File: config.mk
export PLATFORM = asap7
export DESIGN_NAME = c2hdl_mem_arbiter
export DESIGN_NICKNAME = d
export VERILOG_FILES = /design/src/rtl/c2hdl_bus_pkg.sv /design/src/rtl/c2hdl_rr_pick.sv /design/src/rtl/c2hdl_mem_arbiter.sv
export SDC_FILE = /design/constraint.sdc
export NUM_CORES = 1
export LEC_CHECK = 0
export ABC_AREA = 1
export BUFFER_PORTS_ARGS = -buffer_cell BUFx2_ASAP7_75t_R
export CORE_ASPECT_RATIO = 0.75
export CORE_MARGIN = 1
export CORE_UTILIZATION = 55
export CORNER = TC
export CTS_CLUSTER_SIZE = 30
export DETAILED_ROUTE_END_ITERATION = 6
export GPL_ROUTABILITY_DRIVEN = 0
export GPL_TIMING_DRIVEN = 0
export PLACE_DENSITY = 0.88
export SYNTH_ARGS = -nofsm -noshare
export SYNTH_HDL_FRONTEND = slang
export SYNTH_HIERARCHICAL = 1
export SYNTH_MINIMUM_KEEP_SIZE = 0
export SYNTH_SLANG_ARGS = --single-unit
export TNS_END_PERCENT = 30
File: constraint.sdc
# times in ps, capacitances in fF
create_clock -name clk -period 340 [get_ports clk]
set_input_delay 68 -clock clk [delete_from_list [all_inputs] [get_ports clk]]
set_output_delay 68 -clock clk [all_outputs]
set_load 5 [all_outputs]
File: src/rtl/c2hdl_bus_pkg.sv
// -----------------------------------------------------------------------------
// c2hdl_bus_pkg : shared size codes and arbiter state encoding
// Rev 1.0
// -----------------------------------------------------------------------------
`default_nettype none

package c2hdl_bus_pkg;

  localparam logic [2:0] SZ_BYTE = 3'd0;
  localparam logic [2:0] SZ_HALF = 3'd1;
  localparam logic [2:0] SZ_WORD = 3'd2;

  typedef enum logic [1:0] {
    ARB  = 2'd0,
    BUSY = 2'd1,
    RESP = 2'd2
  } arb_state_e;

endpackage

`default_nettype wire

File: src/rtl/c2hdl_rr_pick.sv
// -----------------------------------------------------------------------------
// c2hdl_rr_pick : combinational round-robin picker, searches upward from last+1
// Rev 1.0
// -----------------------------------------------------------------------------
`default_nettype none

module c2hdl_rr_pick
  import c2hdl_bus_pkg::*;
#(
  parameter int NREQ = 2,
  parameter int IW   = (NREQ > 1) ? $clog2(NREQ) : 1
) (
  input  logic [NREQ-1:0] req,
  input  logic [IW-1:0]   last,
  output logic [NREQ-1:0] gnt,
  output logic [IW-1:0]   idx
);

  logic found;
  int   j;

  always_comb begin
    gnt   = '0;
    idx   = '0;
    found = 1'b0;
    j     = 0;
    for (int k = 1; k <= NREQ; k++) begin
      j = int'(last) + k;
      if (j >= NREQ) j = j - NREQ;
      if (!found && req[j]) begin
        found  = 1'b1;
        gnt[j] = 1'b1;
        idx    = IW'(j);
      end
    end
  end

endmodule

`default_nettype wire

File: src/rtl/c2hdl_mem_arbiter.sv
// -----------------------------------------------------------------------------
// c2hdl_mem_arbiter : round-robin sharing of one RAM port between NREQ cores.
// Optional C2HDL_ARB_LOCK_EN adds m_lock to regrant the same core back-to-back.
// Rev 1.0
// -----------------------------------------------------------------------------
`default_nettype none

module c2hdl_mem_arbiter
  import c2hdl_bus_pkg::*;
#(
  parameter int NREQ = 2,
  parameter int AW   = 32,
  parameter int DW   = 32
) (
  input  logic              clk,
  input  logic              rstb,
  input  logic [NREQ*AW-1:0] m_addr,
  input  logic [NREQ*3-1:0] m_size,
  input  logic [NREQ-1:0]   m_valid,
  input  logic [NREQ-1:0]   m_write,
  input  logic [NREQ*DW-1:0] m_wdata,
`ifdef C2HDL_ARB_LOCK_EN
  input  logic [NREQ-1:0]   m_lock,
`endif
  output logic [DW-1:0]     m_rdata,
  output logic [NREQ-1:0]   m_ready,
  output logic [AW-1:0]     s_addr,
  output logic [2:0]        s_size,
  output logic              s_valid,
  output logic              s_write,
  output logic [DW-1:0]     s_wdata,
  input  logic [DW-1:0]     s_rdata,
  input  logic              s_ready,
  output logic [NREQ-1:0]   grant,
  output logic              busy
);

  localparam int IW = (NREQ > 1) ? $clog2(NREQ) : 1;

  arb_state_e      state_q, state_d;
  logic [NREQ-1:0] grant_q, grant_d;
  logic [IW-1:0]   last_q, last_d;
  logic [NREQ-1:0] m_ready_q, m_ready_d;
  logic [DW-1:0]   m_rdata_q, m_rdata_d;
  logic [AW-1:0]   s_addr_q, s_addr_d;
  logic [2:0]      s_size_q, s_size_d;
  logic            s_valid_q, s_valid_d;
  logic            s_write_q, s_write_d;
  logic [DW-1:0]   s_wdata_q, s_wdata_d;

  logic [NREQ-1:0] pick_gnt, sel_gnt;
  logic [IW-1:0]   pick_idx, sel_idx;

  c2hdl_rr_pick #(.NREQ(NREQ), .IW(IW)) u_pick (
    .req  (m_valid),
    .last (last_q),
    .gnt  (pick_gnt),
    .idx  (pick_idx)
  );

`ifdef C2HDL_ARB_LOCK_EN
  logic lock_q, lock_d;
`endif

  always_comb begin
    state_d   = state_q;
    grant_d   = grant_q;
    last_d    = last_q;
    m_ready_d = m_ready_q;
    m_rdata_d = m_rdata_q;
    s_addr_d  = s_addr_q;
    s_size_d  = s_size_q;
    s_valid_d = s_valid_q;
    s_write_d = s_write_q;
    s_wdata_d = s_wdata_q;
    sel_gnt   = pick_gnt;
    sel_idx   = pick_idx;
`ifdef C2HDL_ARB_LOCK_EN
    lock_d    = lock_q;
    // last_q still names the previous owner, so a lock just re-selects it
    if (lock_q && m_valid[last_q]) begin
      sel_gnt          = '0;
      sel_gnt[last_q]  = 1'b1;
      sel_idx          = last_q;
    end
`endif

    case (state_q)
      ARB: begin
`ifdef C2HDL_ARB_LOCK_EN
        lock_d = 1'b0;
`endif
        if (|m_valid) begin
          grant_d   = sel_gnt;
          last_d    = sel_idx;
          s_addr_d  = m_addr[sel_idx*AW +: AW];
          s_size_d  = m_size[sel_idx*3 +: 3];
          s_write_d = m_write[sel_idx];
          s_wdata_d = m_wdata[sel_idx*DW +: DW];
          s_valid_d = 1'b1;
          state_d   = BUSY;
        end
      end
      BUSY: begin
        if (s_ready) begin
          s_valid_d = 1'b0;
          m_rdata_d = s_rdata;
          m_ready_d = grant_q;
          state_d   = RESP;
        end
      end
      RESP: begin
        // RAM may still hold s_ready high here; it is deliberately not looked at
        m_ready_d = '0;
        grant_d   = '0;
        state_d   = ARB;
`ifdef C2HDL_ARB_LOCK_EN
        lock_d    = m_lock[last_q];
`endif
      end
      default: state_d = ARB;
    endcase
  end

  always_ff @(posedge clk or negedge rstb) begin
    if (!rstb) begin
      state_q   <= ARB;
      grant_q   <= '0;
      last_q    <= IW'(NREQ - 1);
      m_ready_q <= '0;
      m_rdata_q <= '0;
      s_addr_q  <= '0;
      s_size_q  <= '0;
      s_valid_q <= 1'b0;
      s_write_q <= 1'b0;
      s_wdata_q <= '0;
`ifdef C2HDL_ARB_LOCK_EN
      lock_q    <= 1'b0;
`endif
    end else begin
      state_q   <= state_d;
      grant_q   <= grant_d;
      last_q    <= last_d;
      m_ready_q <= m_ready_d;
      m_rdata_q <= m_rdata_d;
      s_addr_q  <= s_addr_d;
      s_size_q  <= s_size_d;
      s_valid_q <= s_valid_d;
      s_write_q <= s_write_d;
      s_wdata_q <= s_wdata_d;
`ifdef C2HDL_ARB_LOCK_EN
      lock_q    <= lock_d;
`endif
    end
  end

  assign m_rdata = m_rdata_q;
  assign m_ready = m_ready_q;
  assign s_addr  = s_addr_q;
  assign s_size  = s_size_q;
  assign s_valid = s_valid_q;
  assign s_write = s_write_q;
  assign s_wdata = s_wdata_q;
  assign grant   = grant_q;
  assign busy    = (state_q != ARB);

endmodule

`default_nettype wire

After elaboration in Yosys (flattened, before gate mapping) --
Cells that the tools add are included.
Word-level totals: flip-flop bits (word level) 108, input port bits 173, output and inout bits 106, word-level logic and storage cells 75
Operators by class: $add $sub $neg 4, multiply operators 1, order comparisons 7, equal/unequal tests 4, shift-type cells 3, multiplexer cells 29, bitwise operators 1, reductions and logical operators 16
Operator list (number):
- $shiftx A64 B7 Y32 | 2
- $ge A32 B1 Y1 const B | 2
- $ge A32 B3 Y1 const B | 2
- $lt A32 B3 Y1 const B | 2
- $mux W32 | 2
- $sub A32 B3 Y32 const B | 2
- $mux W1 | 15
- $mux W2 | 6
- $pmux W2 S2 | 3
- $reduce_and A2 Y1 | 5
- $reduce_bool A2 Y1 | 4
- $shiftx A6 B4 Y3 | 1
- $ne A2 B2 Y1 const B | 2
- $add A1 B2 Y3 const B | 1
- $logic_and A1 B1 Y1 | 3
- $mul A1 B2 Y3 const B | 1
- $reduce_and A3 Y1 | 1
- $add A1 B1 Y2 const B | 1
- $demux W1 S1 | 2
- $eq A2 B1 Y1 const B | 1
- $eq A2 B2 Y1 const B | 1
- $logic_not A2 Y1 | 1
- $lt A1 B2 Y1 const B | 1
- $or A2 B2 Y2 | 1
- other kinds (3) | 3

Depth between registers and ports, before layout --
Gate-level depths: netlist (run 1).
word-level depth 12, depth in mapped cells 7, gate-level depth less buffers 5

Hierarchy --
Netlist (run 1), hierarchy kept.
By module, submodules not included:
- c2hdl_mem_arbiter | instances 1, cells each 722, area an instance 92.248 um2, sequential area each 40.941 um2
- c2hdl_rr_pick | instances 1, cells each 6, area an instance 0.481 um2, sequential area each 0.000 um2

Worst setup path before layout (run 1) --
Ideal clock, no wire load.
path kind register to register, start point register state_q[1], end point register s_addr_q[22] (netlist: s_addr[22]), setup time 24.0 ps, arrival 217.6 ps, required time 316.0 ps, setup slack 98.4 ps, stages on the path, launching flop included 6, path buffers 2, clock period less this slack 241.6 ps, cells stage by stage DFFASRHQNx1 -> NAND2x2 -> BUFx3 -> BUFx2 -> OAI21x1 -> OAI21x1
On the way: longest elaborated chain between the ends 2
RTL lines:
- start: declaration | RTL line c2hdl_mem_arbiter.sv:40 | arb_state_e state_q, state_d;
- start signal: assignment | RTL line c2hdl_mem_arbiter.sv:141 | state_q <= state_d;
- $logic_not A2 Y1 | RTL line c2hdl_mem_arbiter.sv:88 | case (state_q)
- $reduce_and A2 Y1 (no source line)
- end signal: assignment | RTL line c2hdl_mem_arbiter.sv:146 | s_addr_q <= s_addr_d;
- end: declaration | RTL line c2hdl_mem_arbiter.sv:45 | logic [AW-1:0] s_addr_q, s_addr_d;
Every way passes these cells. A chain may end at the register's enable or synchronous reset.

Worst setup path after layout (run 1) --
start point register state_q[0], end point output port busy
On the way: longest elaborated chain between the ends 1
RTL lines:
- $reduce_bool A2 Y1 | RTL line c2hdl_mem_arbiter.sv:165 | assign busy = (state_q != ARB);
- end: declaration | RTL line c2hdl_mem_arbiter.sv:35 | output logic busy
Every way passes these cells.

==> summary.txt, run 1 <==
Status
  – Status: finished clean

Route
  – Routed wl M3: 923 um
  – DR iter-0 viols: 146
  – M2 wire length: 726 um
  – Final wirelength: 2.16 mm
  – Routed vias: 7532
  – DRT antenna net count: 0
  – Drt drc: 0
  – First-pass iteration count of the detailed router: 4
  – M4 wire len: 375 um
  – Routed vias/inst: 6.18
  – WL per Instance: 1.77 um

Clock tree
  – TritonCTS buffer count: 9
  – CTS tree: built
  – Hold_buf cts: 0
  – Clock sink total: 108
  – CTS H-tree lvls: 3
  – Bufs on Longest Clock Path: 2
  – Clk root buf: BUFx4
  – PostCTS Resize Cnt: 0
  – Worst-path clk slew: 28 ps
  – Clock Latency Late Sink: 65 ps

Power and ir drop
  – Power Total: 0.00229 W
  – Leak: 80.2 nW
  – Peak supply drop: 9800 uV
  – Sequential power share: 29.4%
  – Sw Ratio: 49.9%
  – Combinational power share: 62.3%
  – Net Sw Power: 0.00114 W
  – PD cells: 18600 mW/mm^2
  – Int Pwr: 0.00115 W
  – Clock power frac: 8.3%

GRT
  – First-pass GRT wire length: 3.43 mm
  – Largest net degree at the start of global routing: 46
  – Gr ovfl total: 0
  – Vias in the first global route: 7101
  – Overall routing resource usage: 11.7%

Timing
  – Tmin final: 294 ps
  – Worst Clk Skew: 3.17 ps
  – Final Cycle Share: 86.5%
  – Worst slew pin tran: 108 ps
  – Slew Viols, Final: 0
  – Fmax: 3400 MHz
  – Relative slew slack: 66.3%
  – Fin. Hold Viols: 0
  – Final Setup Violations: 0
  – RSZ-0062 raised after global routing: no
  – Hold_ws: 5.10 ps

Worst hold path
  – Hold WC Path Type: in2async

Critical path
  – Crit path depth: 2
  – Startpoint types: flop
  – CP peak stage delay: 83 ps
  – WP data required: 272 ps
  – Worst R2R Path Depth: 7
  – CP endpoint kind: primary output
  – Slowest-stage cell, CP: DFFASRHQNx1
  – R2r setup slk: 48 ps
  – Critical Path AT: 226 ps
  – WP buf/inv: 1
  – Crit path max fanout: 7
  – CP Class: reg2out
  – Worst setup path start: state_q[0]
  – R2R Path Start: state_q[1]
  – CP Cell Sequence: NAND2x2 -> BUFx2
  – Crit Reg-Reg Endpoint: s_addr[23]
  – Top delay family on crit path: flip-flops
  – Setup crit end: busy

Flow run
  – Max cap viols: 0

Placement
  – DP Wirelength: 1.76 mm
  – Port Buf Inserts: 278
  – # placed instances: 1197

Final layout
  – # nets final: 1305
  – Share of post-route cells with drive strength above 1: 37.1%
  – Non-Filler Instances: 1218
  – Fillers: 938
  – Layout Area Growth over Synthesis: 32.6%
  – Antenna Cells: 0
  – Post-Route Utilization: 74.3%

Floorplanning
  – Die area: 225 um^2
  – Die W: 17.0 um
  – Initial Util: 56.0%
  – IO Count: 279
  – Chip Height: 13.2 um
  – Core box area: 166 um^2
  – Rows: 41

Logic synthesis
  – Mean area per synthesized cell: 0.127 um^2
  – Post-Syn Area: 92.7 um^2
  – Post-Syn Instances: 728
  – Top cells by area, synth: DFFASRHQNx1 44%, OAI21x1 26%, INVx1 9.9%, OA21x2 7.5%, NAND2x1 7.0%
  – Yosys cell types: 16
  – Seq/Total Area, Yosys: 44.2%
  – Yosys top cell area share: 44.2%
  – Synth Register Bits: 108
  – Leading area contributor after synthesis: DFFASRHQNx1
  – Warnings from Yosys: 33
## sequential cells by signal, indices dropped and copies added (netlist names)
name     flops
m_rdata     32
s_addr      32
s_wdata     32
s_size       3
grant        2
m_ready      2
state_q      2
last_q       1
s_valid      1
s_write      1
## synthesized netlist by cell type
| library cell | count |
|---|---|
| DFFASRHQNx1 | 108 |
| AO21x1 | 2 |
| OA21x2 | 68 |
| NOR2x2 | 1 |
| AOI21x1 | 3 |
| BUFx2 | 39 |
| BUFx6f | 2 |
| NAND2x2 | 1 |
| INVx2 | 4 |
| TIEHIx1 | 1 |
| OAI21x1 | 206 |
| INVx1 | 210 |
| BUFx3 | 5 |
| NAND3x1 | 2 |
| NAND2x1 | 74 |
| NOR2x1 | 2 |
## cells by family (layout without fill, tap and decap cells)
logic type      Yosys count  after routing  share of synthesized area [%]
flops                   108            108                           44.2
other cells               1            108                         0.0472
simple gates             80             80                           7.83
buf+inv                 260            561                           14.0
compound gates          279            279                           34.0
## final cells by class
cell class,instances,area [um^2],share of cell area [%]
multi-input combinational,359,38.8,31.5
tie,108,4.72,3.84
buffer,45,3.50,2.85
clock buffer,12,1.27,1.03
sequential,108,40.9,33.3
clock inverter,3,0.262,0.213
tap,82,2.39,1.94
timing repair buffer,287,21.7,17.7
inverter,214,9.42,7.66
## through the flow
| step | TNS, ps | worst slack [ps] | area, um^2 |
|---|---|---|---|
| after global placement | -8.97 | -8.97 | 120 |
| after CTS | 0 | 7.41 | 122 |
| after detailed placement | 0 | 41.1 | 121 |
| after floorplan | 0 | 98.4 | 97.4 |
| after global routing | 0 | 34.5 | 123 |
| final | 0 | 46.1 | 123 |
## per-layer routing
metal,vias up,global-route usage (%),part of all wire [%]
M4,147,6.73,17
M7,-,0,0
M3,623,20.4,43
M1,2906,-,-
M5,0,4.23,6.0
M6,0,0,0
M2,3856,27.3,34
## worst min-delay path by stage
| stage | start | end | slack [ps] | cells after the start |
|---|---|---|---|---|
| 3_3_place_gp | last_q | last_q | 56 | 1 |
| 4_1_cts | rstb | m_rdata[5] | 6 | 1 |
| 2_1_floorplan | rstb | last_q | 41 | 0 |
| 5_1_grt | rstb | m_rdata[5] | 3 | 1 |
| 3_5_place_dp | last_q | last_q | 57 | 1 |
| 6_report | rstb | m_rdata[5] | 5 | 1 |
## timing repair
action | 4_1_cts | 5_1_grt
hold endpoints to repair | 0 | 0
pin swaps | 0 | 1
endpoints found under the setup margin | 1 | 1
setup buffers | 0 | 7
## layout by cell type, fill, tap and decap left out, drive strengths merged
cell type  netlist  final
DFFASRHQN      108    108
OA21            68     68
NAND3            2      2
BUF             46    344
NAND2           75     75
OAI21          206    206
INV            214    217
AOI21            3      3
AO21             2      2
NOR2             3      3
TIEHI            1    108
## power by group through the flow
stage,Sequential [W],Clock [W],Combinational (W)
finish,0.000673,0.000190,0.00143
global route,0.000682,0.000202,0.00149
CTS,0.000674,0.000192,0.00141
detailed placement,0.000686,0,0.00141
global placement,0.000684,0,0.00139
floorplan,0.000680,0,0.00107
(Power assumes the default switching activity.)
==> inputs of run 2 (changes only) <==
--- a/config.mk
+++ b/config.mk
@@ -18,7 +18,5 @@
 export PLACE_DENSITY = 0.88
 export SYNTH_ARGS = -nofsm -noshare
 export SYNTH_HDL_FRONTEND = slang
-export SYNTH_HIERARCHICAL = 1
-export SYNTH_MINIMUM_KEEP_SIZE = 0
 export SYNTH_SLANG_ARGS = --single-unit
 export TNS_END_PERCENT = 30
==> run 2 against run 1 <==
Worst hold slack improved by 5.4 ps; core utilization rose by 1.6 points; final cell count fell by 8.5%; clock power up 20%; final area fell by 1.7%; synthesized cell count shrank 13%; global-route usage rose by 0.93 points; via count down 0.98%; area after synthesis is 2.3% lower; register-to-register slack better by 23 ps; first-iteration DRC count fell by 14%; critical path type unchanged.
==> summary.txt, run 2 <==
Placement
  – Area post-placement: 119 um^2 (-1.8%)
  – Dpl ws: 23.5 ps (-17.7 ps)
  – DP Wirelength: 1.82 mm (+3.5%)
  – Port Buf Inserts: 277 (-0.36%)

Route
  – First-pass iteration count of the detailed router: 4 (unchanged)
  – Final wirelength: 2.24 mm (+3.9%)
  – Drt drc: 0 (unchanged)
  – WL per Instance: 2.01 um (+14%)
  – DRT antenna net count: 0 (unchanged)
  – Routed vias/inst: 6.69 (+8.3%)
  – DR iter-0 viols: 125 (-14%)
  – Routed vias: 7458 (-0.98%)

Power and ir drop
  – Power Total: 0.00241 W (+5.4%)
  – Leak: 77.4 nW (-3.5%)
  – Combinational power share: 60.5% (-1.8 points)
  – Net Sw Power: 0.00121 W (+6.1%)
  – Int Pwr: 0.00120 W (+4.6%)
  – Peak supply drop: 7500 uV (-23%)
  – Clock power frac: 9.4% (+1.1 points)
  – PD cells: 20000 mW/mm^2 (+7.2%)
  – Sequential power share: 30.1% (+0.7 points)
  – Sw Ratio: 50.3% (+0.35 points)

Timing
  – Worst slew pin tran: 98.5 ps (-9.29 ps)
  – Final Setup Violations: 0 (unchanged)
  – Tmin final: 325 ps (+31.2 ps)
  – Setup TNS: 0 ps (unchanged)
  – Final Cycle Share: 95.6% (+9.2 points)
  – RSZ-0062 raised after global routing: no
  – Relative slew slack: 69.2% (+2.9 points)
  – Fin. Hold Viols: 0 (unchanged)
  – Post-route setup slack: 14.8 ps (-31.2 ps)
  – Hold_ws: 10.5 ps (+5.38 ps)
  – Slew Viols, Final: 0 (unchanged)
  – Fmax: 3080 MHz (-9.6%)
  – Worst Clk Skew: 5.46 ps (+2.30 ps)

GRT
  – Vias in the first global route: 6987 (-1.6%)
  – First-pass GRT wire length: 3.61 mm (+5.3%)
  – Gr ovfl total: 0 (unchanged)
  – Overall routing resource usage: 12.6% (+0.93 points)
  – Largest net degree at the start of global routing: 46 (unchanged)

Floorplanning
  – Die area: 221 um^2 (-2.0%)
  – Initial Util: 56.9% (+0.90 points)
  – Core box area: 159 um^2 (-3.8%)
  – Rows: 40 (-2.4%)
  – Die W: 16.8 um (-1.0%)
  – Chip Height: 13.1 um (-0.98%)
  – IO Count: 279 (unchanged)

Final layout
  – Commonest cells after routing, fill and taps aside: 315 x BUFx2, 243 x OAI21x1, 110 x INVx1
  – Fin area: 121 um^2 (-1.7%)
  – Share of post-route cells with drive strength above 1: 33.8% (-3.2 points)
  – # nets final: 1202 (-7.9%)
  – Layout Area Growth over Synthesis: 33.4%
  – Most common cell after layout, fill and taps aside: BUFx2
  – Multi-input logic area: 40.8 um^2 (+5.3%)
  – Reg area: 40.9 um^2 (unchanged)
  – Fillers: 850 (-9.4%)
  – Antenna Cells: 0 (unchanged)

Logic synthesis
  – Mean area per synthesized cell: 0.144 um^2 (+13%)
  – Yosys cell types: 15 (-1)
  – Synth async-reset ratio: 100% (unchanged)
  – Xor/xnor share of the synthesized area: 0% (unchanged)
  – Synth Register Bits: 108 (unchanged)
  – Post-synthesis compound-gate area fraction: 40.5% (+6.5 points)
  – Adder-Cell Fraction of Synth Area: 0% (unchanged)
  – Leading area contributor after synthesis: DFFASRHQNx1
  – Primary FF master, synth: DFFASRHQNx1
  – Cell with the most instances after synthesis: OAI21x1
  – Post-Syn Instances: 631 (-13%)
  – Seq/Total Area, Yosys: 45.2% (+1.0 points)
  – Post-Syn Area: 90.6 um^2 (-2.3%)
  – Post-synth top cells: 243 x OAI21x1, 110 x INVx1, 108 x DFFASRHQNx1, 68 x AOI21x1
  – Post-synthesis simple-gate area fraction: 4.55% (-3.3 points)
  – Warnings from Yosys: 1 (-97%)
  – Yosys top cell area share: 45.2% (+1.0 points)
  – Largest family of logic cells by synthesized area: compound AO/OA/AOI/OAI gates
  – Top cells by area, synth: DFFASRHQNx1 45%, OAI21x1 31%, AOI21x1 8.8%, INVx1 5.3%, NAND2x1 3.9%

Clock tree
  – CTS tree: built
  – CTS H-tree lvls: 3 (unchanged)
  – Clk root buf: BUFx4
  – Worst-path clk slew: 35 ps (+6 ps)
  – TritonCTS buffer count: 9 (unchanged)
  – Bufs on Longest Clock Path: 2 (unchanged)
  – Clock Latency Late Sink: 68 ps (+3 ps)
  – Clock sink total: 108 (unchanged)

Critical path
  – Crit path max fanout: 19 (+12)
  – WP buf/inv: 2 (+1)
  – CP Class: reg2out
  – Top delay family on crit path: buffers and inverters
  – CP Cell Sequence: NAND2x1 -> BUFx4f -> BUFx2
  – WP data required: 272 ps (about the same)
  – R2r setup slk: 71 ps (+23 ps)
  – Slowest-stage cell, CP: DFFASRHQNx1
  – Critical Path AT: 257 ps (+31 ps)
  – Startpoint types: flop
  – CP endpoint kind: primary output
  – CP peak stage delay: 73 ps (-9 ps)

Status
  – Status: finished clean

Worst hold path
  – Hold WC Path Type: in2reg

Flow run
  – Max cap viols: 0 (unchanged)
[run 2: timing repair]
action | CTS | global route
resized for setup | 1 | 1
endpoints found under the hold margin | 0 | 1
setup endpoints to repair | 1 | 1
setup buffers | 1 | 0
hold buffers | 0 | 1
[run 2: path summary, 6_finish.rpt]
kind	startpoint	end	cells past startpoint
min	m_wdata[0]	s_wdata[0]	3
max reg2reg	last_q	s_addr[25]	6
min reg2reg	m_rdata[23]	m_rdata[23]	1
min in group asynchronous	rstb	s_wdata[25]	2
max	state_q[1]	busy	3
max in group asynchronous	rstb	s_addr[28]	3
[run 2: worst min-delay path, stage by stage]
cell and delay [ps]:
BUFx2 15, AOI21x1 9, OAI21x1 9
[run 2: area by class of cell]
class	instances	area share (%)
tie	108	3.91
buffer	51	3.28
clock buffer	13	1.41
sequential	108	33.9
tap	80	1.93
multi-input combinational	360	33.8
inverter	110	3.98
timing repair buffer	281	17.6
clock inverter	3	0.241
[run 2: power groups by stage]
| stage | logic [W] | registers (W) | clock network [W] |
|---|---|---|---|
| final | 0.00146 | 0.000725 | 0.000228 |
| after global routing | 0.00153 | 0.000735 | 0.000240 |
| after detailed placement | 0.00146 | 0.000742 | 0 |
| after floorplan | 0.00110 | 0.000733 | 0 |
| after global placement | 0.00144 | 0.000740 | 0 |
| after CTS | 0.00146 | 0.000726 | 0.000229 |
[run 2: stage by stage]
| step | std cells | utilization (%) |
|---|---|---|
| 6_report | 1114 | 75.9 |
| 5_1_grt | 1114 | 75.9 |
| 4_1_cts | 1113 | 75.8 |
| 3_5_place_dp | 1097 | 74.6 |
| 3_3_place_gp | 1095 | 74.0 |
| 2_1_floorplan | 738 | - |
[run 2: cells by family after synthesis]
group	count (synthesis)
simple gates	45
buf+inv	162
flops	108
compound gates	315
other cells	1
[run 2: layer usage]
layer  routed length [um]  global-route usage (%)
M2                    743                    28.8
M3                    960                    21.6
M4                    385                    7.72
M5                    149                    5.07
M6                      0                       0
M7                      0                       0
==> inputs of run 3 (changes only) <==
--- a/config.mk
+++ b/config.mk
@@ -7,15 +7,17 @@
 export LEC_CHECK = 0
 export ABC_AREA = 1
 export BUFFER_PORTS_ARGS = -buffer_cell BUFx2_ASAP7_75t_R
+export CELL_PAD_IN_SITES_DETAIL_PLACEMENT = 0
+export CELL_PAD_IN_SITES_GLOBAL_PLACEMENT = 1
 export CORE_ASPECT_RATIO = 0.75
 export CORE_MARGIN = 1
-export CORE_UTILIZATION = 55
+export CORE_UTILIZATION = 42
 export CORNER = TC
 export CTS_CLUSTER_SIZE = 30
 export DETAILED_ROUTE_END_ITERATION = 6
 export GPL_ROUTABILITY_DRIVEN = 0
 export GPL_TIMING_DRIVEN = 0
-export PLACE_DENSITY = 0.88
+export PLACE_DENSITY_LB_ADDON = 0.1
 export SYNTH_ARGS = -nofsm -noshare
 export SYNTH_HDL_FRONTEND = slang
 export SYNTH_SLANG_ARGS = --single-unit
==> run 3 against run 2 <==
Setup slack gained 0.082 ps; critical path depth is the same; worst hold slack got worse by 7.2 ps; via count decreased by 1.5%.
==> summary.txt, run 3 (synthesis gave the netlist of run 2 again) <==
Timing
  – Tmin final: 325 ps (-0.0819 ps)
  – Final Cycle Share: 95.6% (about the same)
  – Worst Clk Skew: 4.88 ps (-0.587 ps)
  – Setup TNS: 0 ps (unchanged)
  – Worst slew pin tran: 134 ps (+35.8 ps)
  – Slew Viols, Final: 0 (unchanged)
  – Fmax: 3080 MHz (about the same)
  – Fin. Hold Viols: 0 (unchanged)
  – Hold_ws: 3.29 ps (-7.19 ps)
  – RSZ-0062 raised after global routing: no
  – Final Setup Violations: 0 (unchanged)
  – Relative slew slack: 58.0% (-11 points)

Critical path
  – Crit path depth: 3 (unchanged)
  – CP peak stage delay: 72 ps (about the same)
  – R2r setup slk: 65 ps (-6 ps)
  – WP data required: 272 ps (about the same)
  – Critical Path AT: 257 ps (about the same)
  – CP Cell Sequence: NAND2x1 -> BUFx4f -> BUFx2
  – CP endpoint kind: primary output
  – Slowest-stage cell, CP: DFFASRHQNx1
  – CP Class: reg2out
  – Worst setup path start: state_q[1]
  – Top delay family on crit path: buffers and inverters
  – R2R Path Start: last_q
  – WP buf/inv: 2 (unchanged)
  – Crit path max fanout: 19 (unchanged)
  – Startpoint types: flop
  – Worst R2R Path Depth: 6 (unchanged)

Final layout
  – Commonest cells after routing, fill and taps aside: 314 x BUFx2, 243 x OAI21x1, 110 x INVx1
  – Share of post-route cells with drive strength above 1: 33.7% (-0.13 points)
  – Fin area: 121 um^2 (about the same)
  – Antenna Cells: 0 (unchanged)
  – # nets final: 1201 (-0.083%)
  – Post-Route Utilization: 57.5% (-18 points)
  – Most common cell after layout, fill and taps aside: BUFx2
  – Layout Area Growth over Synthesis: 33.2% (about the same)

Floorplanning
  – Core box area: 210 um^2 (+32%)
  – Initial Util: 43.2% (-14 points)
  – Rows: 46 (+15%)
  – Die area: 279 um^2 (+27%)
  – Die W: 19.0 um (+13%)
  – IO Count: 279 (unchanged)
  – Chip Height: 14.7 um (+12%)

Route
  – Drt drc: 0 (unchanged)
  – M2 wire length: 924 um (+24%)
  – Final wirelength: 2.32 mm (+3.7%)
  – M4 wire len: 291 um (-24%)
  – DRT antenna net count: 0 (unchanged)
  – DR iter-0 viols: 140 (+12%)
  – WL per Instance: 2.06 um (+2.7%)
  – Routed vias/inst: 6.53 (-2.4%)
  – First-pass iteration count of the detailed router: 4 (unchanged)
  – Routed vias: 7344 (-1.5%)
  – Routed wl M3: 915 um (-4.7%)

Power and ir drop
  – Leak: 76.3 nW (-1.4%)
  – Peak supply drop: 4030 uV (-46%)
  – Power Total: 0.00237 W (-1.7%)
  – PD cells: 19600 mW/mm^2 (-1.7%)

Clock tree
  – CTS tree: built
  – CTS H-tree lvls: 3 (unchanged)
  – Clk root buf: BUFx4
  – Bufs on Longest Clock Path: 2 (unchanged)
  – Hold_buf cts: 0 (unchanged)
  – Worst-path clk slew: 33 ps (about the same)
  – Clock sink total: 108 (unchanged)
  – TritonCTS buffer count: 9 (unchanged)
  – Clock Latency Late Sink: 68 ps (about the same)

Placement
  – Port Buf Inserts: 277 (unchanged)
  – Area post-placement: 119 um^2 (+0.20%)
  – DP Wirelength: 1.83 mm (+0.55%)

GRT
  – Largest net degree at the start of global routing: 44 (-4.3%)
  – Gr ovfl total: 0 (unchanged)
  – First-pass GRT wire length: 3.58 mm (-0.86%)
  – Vias in the first global route: 6840 (-2.1%)
  – Overall routing resource usage: 10.2% (-2.4 points)

Flow run
  – Max cap viols: 0 (unchanged)

Worst hold path
  – Hold WC Path Type: in2async

Status
  – Status: finished clean
==> run 3: cell count changes in the layout (fill, tap and decap cells not counted) <==
cell,delta
BUFx10,-3
BUFx16f,+1
BUFx2,-1
BUFx24,-1
BUFx8,-1
CKINVDCx5p33,+1
INVx4,+1
INVx5,+1
==> run 3: area by class of cell <==
class	count	area (um^2)
clock inverter	6	0.802
fill	1235	89.2
buffer	51	3.97
tie	108	4.72
inverter	110	4.81
multi-input combinational	360	40.8
sequential	108	40.9
clock buffer	9	0.919
tap	92	2.68
timing repair buffer	280	21.1
==> run 3: final timing paths <==
check / endpoint
max in group asynchronous: s_size[0]
min: m_rdata[7]
min in group clk: s_addr[14]
max: busy
max reg2reg: s_addr[6]
min reg2reg: grant[1]
==> run 3: per-layer routing <==
metal | vias to the layer above | track usage, % | part of all wire [%]
M7 | - | 0 | 0
M6 | 0 | 0 | 0
M5 | 2 | 4.90 | 8.1
M4 | 171 | 5.18 | 13
M3 | 528 | 16.4 | 39
M2 | 3907 | 24.4 | 40
M1 | 2736 | - | -
==> run 3: power by group <==
group          leakage (nW)  internal (W)  switching, W
clock network          1.80     0.0000591      0.000134
registers              18.6      0.000642     0.0000816
logic                  55.9      0.000456      0.000995
==> run 3: through the flow <==
stage	instances	setup slack [ps]
floorplan	738	74.1
CTS	1124	4.63
detailed placement	1109	19.7
finish	1124	14.9
global placement	1107	-18.3
global route	1124	1.65
==> run 3: repair_timing <==
| item | in CTS | in global routing |
|---|---|---|
| setup buffers | 1 | 0 |
| endpoints found under the setup margin | 1 | 1 |
| gates resized for setup | 1 | 1 |
